## src/rtl/div_clk_period_monitor.sv

```systemverilog
// Measures period and high time of a divided clock sampled on clk, tracks lock
// against an expected period, and raises sticky mismatch/timeout flags.
module div_clk_period_monitor #(
  parameter int EXP_PERIOD = 5,
  parameter int LOCK_COUNT = 4,
  parameter int MAX_PERIOD = 255,
  parameter int CW         = 8
) (
  input  logic          clk,
  input  logic          rst,
  input  logic          div_in,
  input  logic          clr_err,
  output logic [CW-1:0] period,
  output logic [CW-1:0] high_cnt,
  output logic          meas_valid,
  output logic          locked,
  output logic          mismatch_err,
  output logic          timeout_err
);

  localparam int SW = $clog2(LOCK_COUNT + 1);
  localparam logic [CW-1:0] EXP_C  = CW'(EXP_PERIOD);
  localparam logic [CW-1:0] MAX_C  = CW'(MAX_PERIOD);
  localparam logic [SW-1:0] LOCK_C = SW'(LOCK_COUNT);

  typedef enum logic [0:0] {SEEK = 1'b0, MEAS = 1'b1} state_t;

  state_t        state_r;
  logic          d1_r;
  logic          d2_r;
  logic [CW-1:0] cnt_r;
  logic [CW-1:0] hi_r;
  logic [SW-1:0] streak_r;

  logic          rise_s;
  logic          match_s;
  logic          mm_set_s;
  logic          to_set_s;
  logic [SW-1:0] streak_inc_s;

  // Edge detect, period comparison and error set conditions.
  always_comb begin
    rise_s   = d1_r & ~d2_r;
    match_s  = (cnt_r == EXP_C);
    mm_set_s = (state_r == MEAS) & rise_s & ~match_s;
    to_set_s = (state_r == MEAS) & ~rise_s & (cnt_r == MAX_C);
    if (streak_r >= LOCK_C) begin
      streak_inc_s = LOCK_C;
    end else begin
      streak_inc_s = streak_r + SW'(1'b1);
    end
  end

  // Sampler, measurement FSM, lock tracking and sticky error flags.
  always_ff @(posedge clk) begin
    if (!rst) begin
      state_r      <= SEEK;
      d1_r         <= 1'b0;
      d2_r         <= 1'b0;
      cnt_r        <= '0;
      hi_r         <= '0;
      streak_r     <= '0;
      period       <= '0;
      high_cnt     <= '0;
      meas_valid   <= 1'b0;
      locked       <= 1'b0;
      mismatch_err <= 1'b0;
      timeout_err  <= 1'b0;
    end else begin
      d1_r       <= div_in;
      d2_r       <= d1_r;
      meas_valid <= 1'b0;
      case (state_r)
        SEEK: begin
          if (rise_s) begin
            state_r <= MEAS;
            cnt_r   <= CW'(1'b1);
            hi_r    <= CW'(1'b1);
          end else begin
            state_r <= SEEK;
          end
        end
        MEAS: begin
          if (rise_s) begin
            period     <= cnt_r;
            high_cnt   <= hi_r;
            meas_valid <= 1'b1;
            cnt_r      <= CW'(1'b1);
            hi_r       <= CW'(1'b1);
            if (match_s) begin
              streak_r <= streak_inc_s;
              locked   <= (streak_inc_s == LOCK_C);
            end else begin
              streak_r <= '0;
              locked   <= 1'b0;
            end
          end else if (cnt_r == MAX_C) begin
            // Divider output dead: drop the partial period and re-acquire.
            state_r  <= SEEK;
            streak_r <= '0;
            locked   <= 1'b0;
          end else begin
            cnt_r <= cnt_r + CW'(1'b1);
            hi_r  <= hi_r + {{(CW-1){1'b0}}, d1_r};
          end
        end
        default: begin
          state_r  <= SEEK;
          streak_r <= '0;
          locked   <= 1'b0;
        end
      endcase
      // A set in the same cycle as clr_err takes priority.
      mismatch_err <= mm_set_s | (mismatch_err & ~clr_err);
      timeout_err  <= to_set_s | (timeout_err & ~clr_err);
    end
  end

endmodule

```

## config.mk

```make
export PLATFORM = ihp-sg13g2
export DESIGN_NAME = div_clk_period_monitor
export DESIGN_NICKNAME = d
export VERILOG_FILES = /design/src/rtl/div_clk_period_monitor.sv
export SDC_FILE = /design/constraint.sdc
export NUM_CORES = 1
export LEC_CHECK = 0
export BUFFER_PORTS_ARGS = -buffer_cell sg13g2_buf_2
export CORE_MARGIN = 25
export CORE_UTILIZATION = 61
export DETAILED_ROUTE_END_ITERATION = 12
export PLACE_DENSITY_LB_ADDON = 0.2
export SYNTH_ARGS = -nofsm -noshare
export SYNTH_HDL_FRONTEND = slang
export SYNTH_SLANG_ARGS = --single-unit
```

## constraint.sdc

```tcl
create_clock -name clk -period 2.7 [get_ports clk]
set_input_delay 0.27 -clock clk [delete_from_list [all_inputs] [get_ports clk]]
set_output_delay 0.27 -clock clk [all_outputs]
set_load 0.005 [all_outputs]
```

# Word level (Yosys, flattened, before mapping)
# Cells that the tools add are included.
# op_classes
addsub	3
div_mod_pow	0
eq_ne	5
muxes	18
n_mul	0
n_bitwise	14
shift	0
reduce_logical	5
magnitude_cmp	1
# op_table
cell	n
$mux W8	5
$pmux W8 S2	2
$mux W3	4
$add A8 B1 Y8	1
$add A8 B1 Y8 const B	1
$eq A8 B3 Y1 const B	1
$eq A8 B8 Y1 const B	1
$reduce_and A2 Y1	4
$and A1 B1 Y1	7
$mux W1	6
$not A1 Y1	5
$add A3 B1 Y3 const B	1
$eq A3 B3 Y1 const B	1
$ge A3 B3 Y1 const B	1
$ne A3 B3 Y1 const B	1
$ne A2 B2 Y1 const B	1
$or A1 B1 Y1	2
$pmux W1 S2	1
$reduce_bool A2 Y1	1
# totals
input_bits	4
out_inout_bits	20
romBits	0
ramBits	0
n_memories	0
word_cells	58
latch_bits	0
regBits	42

# Depth between registers and ports, before layout
# Gate-level depths: netlist of run 1.
# logic_depth
depth_word	6
mapped_depth	6
mapped_depth_nobuf	4

# Worst setup path before layout of run 1
# No wires, ideal clock.
# synth_timing
path_kind	register to register
start	register cnt_r[0]
end	register cnt_r[2]
n_path_buf	1
setup_ns	0.126
required_ns	2.574
setup_slack_ns	1.725
period_less_slack_ns	0.975
stages_incl_launch_ff	6
t_arrival_ns	0.849
path_cell_list	dfrbpq_1 -> buf_8 -> nand4_1 -> o21ai_1 -> or3_1 -> a21oi_2
# synth_between
elab_chain_cells	4
word_cells_on_any_way	7
cone_classes	1 x add/sub; 2 x eq/ne; 3 x mux; 1 x reduce/logical
# synth_rtl
item	line	rtl
from (decl)	31	logic [CW-1:0] cnt_r;
from (signal assigned)	77	cnt_r <= CW'(1'b1);
from (signal assigned)	88	cnt_r <= CW'(1'b1);
from (signal assigned)	103	cnt_r <= cnt_r + CW'(1'b1);
$add A8 B1 Y8	103	
$mux W8	97	end else if (cnt_r == MAX_C) begin
$mux W8	84	if (rise_s) begin
$pmux W8 S2	73	case (state_r)
# Several ways; a longest one is shown, not always the timed one. The select of a mux whose other input is x is not followed.
# A chain may end at the register's enable or synchronous reset.

# Worst setup path after layout of run 1
# layout_timing
start	register cnt_r[0]
end	register hi_r[5]
# layout_between
elab_chain_cells	3
# layout_rtl
item	line	rtl
$eq A8 B8 Y1	97	
$ne A3 B3 Y1 (no line)	--	
$reduce_and A2 Y1 (no line)	--	
to (signal assigned)	78	hi_r <= CW'(1'b1);
to (signal assigned)	89	hi_r <= CW'(1'b1);
to (signal assigned)	104	hi_r <= hi_r + {{(CW-1){1'b0}}, d1_r};
to (decl)	32	logic [CW-1:0] hi_r;
# Every way passes these cells.

==> results.yml, run 1 <==
outcome:
  status: "finished, final reports clean"
die:
  nWellTaps: 0
  coreArea_um2: 5480
  fp.dieH_um: 127
  die_w_um: 127
  io_pins: 24
  start_util_pct: 65.6
  num_rows: 19
  die_area_um2: 16100
clock_network:
  cts_tree: "done"
  cts_root_buf: "buf_4"
  cts_setup_buffers: 0
  postCtsHoldBufs: 0
  cts_buffers: 9
  clock_latency_ns: 0.22
  cts.sinks: 41
  ctsResizeCount: 0
  cts_buffer_depth: 2
  clk_pin_slew_ns: 0.05
  cts_max_level: 3
grt:
  gr-total-overflow: 0
  grt_antenna_before_repair: 0
  grt_usage_pct: 5.12
  grt_first_pass_wirelength_um: 9170
  grt_max_degree: 9
  first_global_vias: 1574
sta:
  rsz0062_at_grt: "no"
  finalMaxSlewViolations: 0
  period_needed_ns: 1.27
  fin_crit_sh_pct: 46.9
  hold_viol_final: 0
  clock.fmax_ghz: 0.790
  worst_slew_margin_rel_pct: 87.6
  skew_ns: 0.00525
  drv_fanout: 0
  fin_tns_setup_ns: 0
  worst_pin_slew_ns: 0.312
  setup_viol: 0
route:
  drt_first_pass_iters: 4
  ant_nets: 0
  drt_iter0_markers: 72
  avgViaCountPerCell: 5.60
  vias: 1645
  wl_metal2_um: 3000
  routedWlPerCell_um: 19.3
  drc_errors: 0
  routed_wl_um: 5680
  wl_metal3_um: 2510
  wl_metal4_um: 166
layout:
  antenna-diode-count: 0
  layout_common_cells: "41 x dfrbpq_1, 41 x tiehi, 38 x nand2_1"
  fill_cells: 228
  drive_above_1_share_pct: 12.6
  area_delta_synth_final_pct: 18.2
  final_cells: 294
  nNetsFinal: 293
placed_design:
  place_inst: 278
  place_congestion: 0.492
  dp_hpwl_um: 4330
  port_buffers: 23
power_and_ir_drop:
  power_leakage_nw: 98.7
  ir_worst_vdd_mv: 2.35
  power_density_nw_per_um2: 268
min_path:
  whs_endpoint: "d1_r"
  worstHoldStart: "div_in"
  worstHoldPathType: "input port to flip-flop"
  holdPathStages: 2
critical_path:
  required_ns: 2.79
  rr_worst_depth: 6
  path_class: "flip-flop to flip-flop"
  regToRegEndpoint: "hi_r[5]"
  cp_max_fo: 8
  startpoint_type: "flip-flop"
  timing.rr.start: "cnt_r[0]"
  end_kind: "flip-flop"
  rrSetupSlack_ns: 1.43
  cp.arrival_ns: 1.35
synth:
  ys.warnings.count: 1
  ys_seq_area_share_pct: 55.9
  synth_seq_cells: 41
  syn_inst: 212
  ys_types: 29
  synth_area_um2: 3600
  syn_avg_cell_area_um2: 17.0
job:
  cap_viol_max_count: 0
==> where the power goes <==
group,switching (mW),internal (mW),total (mW)
logic,0.0273,0.00916,0.0364
clock network,0.141,0.130,0.272
registers,0.00403,0.826,0.830
total,0.173,0.965,1.14
==> flip-flops by register name, indices dropped and copies added (netlist names), 2 cells and up <==
register  cells
streak_r      2
cnt_r         8
period        8
high_cnt      8
hi_r          8
==> layer usage <==
metal	up-vias	part of all wire, %	GRT usage (%)
Metal1	892	-	-
Metal2	712	53	13.1
Metal3	41	44	7.88
Metal4	0	2.9	0.117
Metal5	-	0	0
==> cell type report <==
cell class | count | area, um^2 | area share, %
clock buffer | 9 | 131 | 3.07
clock inverter | 7 | 38.1 | 0.897
inverter | 10 | 54.4 | 1.28
multi-input combinational | 151 | 1420 | 33.5
sequential | 41 | 2010 | 47.3
tie | 41 | 298 | 7.00
timing repair buffer | 35 | 296 | 6.96
==> worst max-delay path: stages, from the launching register on <==
cell and delay [ns]:
dfrbpq_1 0.22, buf_1 0.14, nand4_1 0.18, nor2_2 0.19, buf_1 0.20, o21ai_1 0.11, a21oi_1 0.09
==> cell families after synthesis <==
group	Yosys count	share of synthesized area, %
simple gates	97	25.1
compound gates	52	13.5
flops	41	55.9
buf+inv	19	4.34
mux	2	1.01
other cells	1	0.202
==> cell usage after synthesis, drive strengths merged <==
library cell	number	area share [%]
and4	5	2.0
nor2	9	2.0
buf	9	2.8
tiehi	1	0.20
nand3b	3	1.1
inv	10	1.5
nor4	1	0.61
o21ai	17	4.3
nor2b	3	0.76
nand4	8	2.4
nand2b	1	0.25
dfrbpq	41	56
or2	1	0.25
a221oi	1	0.40
a21oi	33	8.5
nand2	39	8.0
nor3	6	1.5
or3	5	1.8
nand3	5	1.3
mux2	2	1.0
and2	7	1.8
a22oi	1	0.30
and3	3	1.1
or4	1	0.40
==> stage by stage <==
step | worst slack [ns] | utilization (%) | hold slack (ns) | total power [mW] | instance area (um^2)
after floorplan | 1.73 | - | 0.283 | 0.868 | 3890
after detailed placement | 1.48 | 74.4 | 0.292 | 0.876 | 4080
after global routing | 1.33 | 77.5 | 0.180 | 1.18 | 4250
after CTS | 1.45 | 77.5 | 0.193 | 1.15 | 4250
after global placement | 1.51 | 74.4 | 0.288 | 0.875 | 4080
final | 1.43 | 77.5 | 0.204 | 1.14 | 4250
==> how the worst max path moves through the flow <==
stage	start	endpoint	slack, ns	cells after the start
floorplan	cnt_r[0]	cnt_r[2]	1.73	5
global placement	d1_r	high_cnt[3]	1.51	6
detailed placement	cnt_r[0]	hi_r[5]	1.48	6
CTS	cnt_r[0]	hi_r[5]	1.45	6
global route	d1_r	high_cnt[4]	1.33	6
finish	cnt_r[0]	hi_r[5]	1.43	6
(Power assumes the default switching activity.)
==> run 2: changes to the inputs <==
Settings changed: ABC_AREA set to 1, CORE_UTILIZATION 61 to 52.
Clock period 2.7 ns to 1.1 ns, I/O delays scaled along.
==> results.yml, run 2 <==
outcome:
  status: "finished, final reports clean"
sta:
  finalMaxSlewViolations: 0
  skew_ns: 0.00537
  fin_crit_sh_pct: 99.9
  period_needed_ns: 1.10
  worst_slew_margin_rel_pct: 92.5
  fin_tns_setup_ns: 0
  drv_fanout: 0
  worst_pin_slew_ns: 0.187
  rsz0062_at_grt: "yes"
  clock.fmax_ghz: 0.910
  setup_viol: 0
  hold_viol_final: 0
power_and_ir_drop:
  ir_worst_vdd_mv: 8.50
  power_density_nw_per_um2: 636
  power_leakage_nw: 150
critical_path:
  end_kind: "flip-flop"
  path_class: "flip-flop to flip-flop"
  rr_worst_depth: 7
  startpoint_type: "flip-flop"
  required_ns: 1.19
  cp.arrival_ns: 1.19
  cp_max_fo: 7
route:
  drt_iter0_markers: 79
  vias: 1758
  routed_wl_um: 6510
  drt_first_pass_iters: 4
  routedWlPerCell_um: 18.9
  drc_errors: 0
  avgViaCountPerCell: 5.11
  ant_nets: 0
layout:
  stdcell_area_um2: 4580
  nNetsFinal: 343
  layout_common_cells: "41 x tiehi, 39 x dfrbpq_1, 36 x inv_1"
  drive_above_1_share_pct: 18.3
  antenna-diode-count: 0
  final_cells: 344
  area_delta_synth_final_pct: 24.5
  final_common_cell: "tiehi"
placed_design:
  dp_hpwl_um: 5040
  placed_area_um2: 4340
  port_buffers: 23
  place_inst: 321
  place_congestion: 0.489
synth:
  synth_ff_type: "dfrbpq_1"
  synth_top_area_share_pct: 54.5
  ys_seq_area_share_pct: 54.5
  ys_types: 24
  syn_avg_cell_area_um2: 15.5
  synth_commonest_cells: "41 x dfrbpq_1, 36 x nand2_1, 33 x a21oi_1"
  synth.area.top_cells: "dfrbpq_1 55%, a21oi_1 8.1%, nand2_1 7.1%, nand3_1 5.4%, inv_1 4.3%"
  syn_inst: 238
  synth_seq_cells: 41
  yosysMostFrequentCell: "dfrbpq_1"
  ys.warnings.count: 1
  synth_area_leader_cell: "dfrbpq_1"
  synth_area_um2: 3680
die:
  die_area_um2: 18000
  coreArea_um2: 6630
  nWellTaps: 0
  start_util_pct: 55.6
  fp.dieH_um: 134
  num_rows: 21
  io_pins: 24
  die_w_um: 134
min_path:
  holdPathStages: 3
  worstHoldPathType: "input port to flip-flop"
grt:
  grt_antenna_before_repair: 0
  metal3_usage_pct: 8.09
  grt_max_degree: 9
  metal2_usage_pct: 12.7
  top_usage_layer: "Metal2"
  use_metal4_pct: 0
  first_global_vias: 1790
  grt_first_pass_wirelength_um: 10300
  gr-total-overflow: 0
  grt_usage_pct: 5.06
clock_network:
  clk_pin_slew_ns: 0.05
  cts_max_level: 3
  cts_buffer_depth: 2
  cts_tree: "done"
  postCtsHoldBufs: 0
  cts.sinks: 41
  cts_buffers: 9
  clock_latency_ns: 0.22
  cts_root_buf: "buf_4"
job:
  cap_viol_max_count: 0
-- run 2: changes by cell type after synthesis, sizes merged, moves of 7 or more --
cell / change
and2: -7
inv: +20
nand3: +17
nand4: -7
nor2: +12
-- run 2: repair_timing --
item	in CTS	in global routing
gates resized for setup	2	6
hold endpoints to repair	0	0
endpoints found under the setup margin	14	20
pin swaps	0	5
setup buffers	2	5
-- run 2: cells by family after synthesis --
group	count (synthesis)	share of synthesized area, %
other	1	0.197
buffers and inverters	41	8.03
flip-flops	41	54.5
AO/OA/AOI/OAI	55	14.0
AND/OR/NAND/NOR	100	23.2
-- run 2: worst max-delay path, stage by stage, from the launching register on --
cell      delay [ns]
dfrbpq_1        0.20
nand3_1         0.13
nor3_2          0.14
nand4_1         0.13
nand2_2         0.07
buf_2           0.12
nand3_1         0.08
a21oi_1         0.09
-- run 2: final cells by class --
class / count / area, um^2
fillers: 316 / 2040
flip-flops and latches: 41 / 2010
multi-input cells: 155 / 1380
repair buffers: 61 / 562
tie cells: 41 / 298
inverters: 30 / 165
clock buffers: 9 / 131
clock inverters: 7 / 38.1
-- run 2: worst paths after layout --
path / from / end / slack [ns]
worst min-delay path: div_in / d1_r / 0.03
worst min register to register: d1_r / d2_r / 0.30
worst max-delay path: cnt_r[1] / hi_r[3] / 0.0006
worst max register to register: cnt_r[1] / hi_r[3] / 0.0006
-- run 2: metal layers --
| layer | wire (um) | vias to the layer above | share of wire, % |
|---|---|---|---|
| Metal1 | - | 981 | - |
| Metal2 | 3480 | 751 | 54 |
| Metal3 | 2900 | 26 | 45 |
| Metal4 | 125 | 0 | 1.9 |
| Metal5 | 0 | - | 0 |
-- run 2: power breakdown --
| group | internal (mW) | switching, mW |
|---|---|---|
| logic | 0.0612 | 0.104 |
| registers | 2.06 | 0.0145 |
| clock network | 0.320 | 0.360 |
-- run 2: per-stage QoR --
stage | utilization (%) | power, mW | hold slack, ns | worst slack, ns
final | 69.2 | 2.92 | 0.0306 | 0.000577
after global routing | 69.2 | 3.01 | 0.0228 | -0.126
after CTS | 68.3 | 2.91 | 0.0288 | 0.00366
after detailed placement | 65.5 | 2.25 | 0.264 | -0.00284
after global placement | 65.5 | 2.25 | 0.264 | 0.0305
after floorplan | - | 2.20 | 0.193 | 0.00863
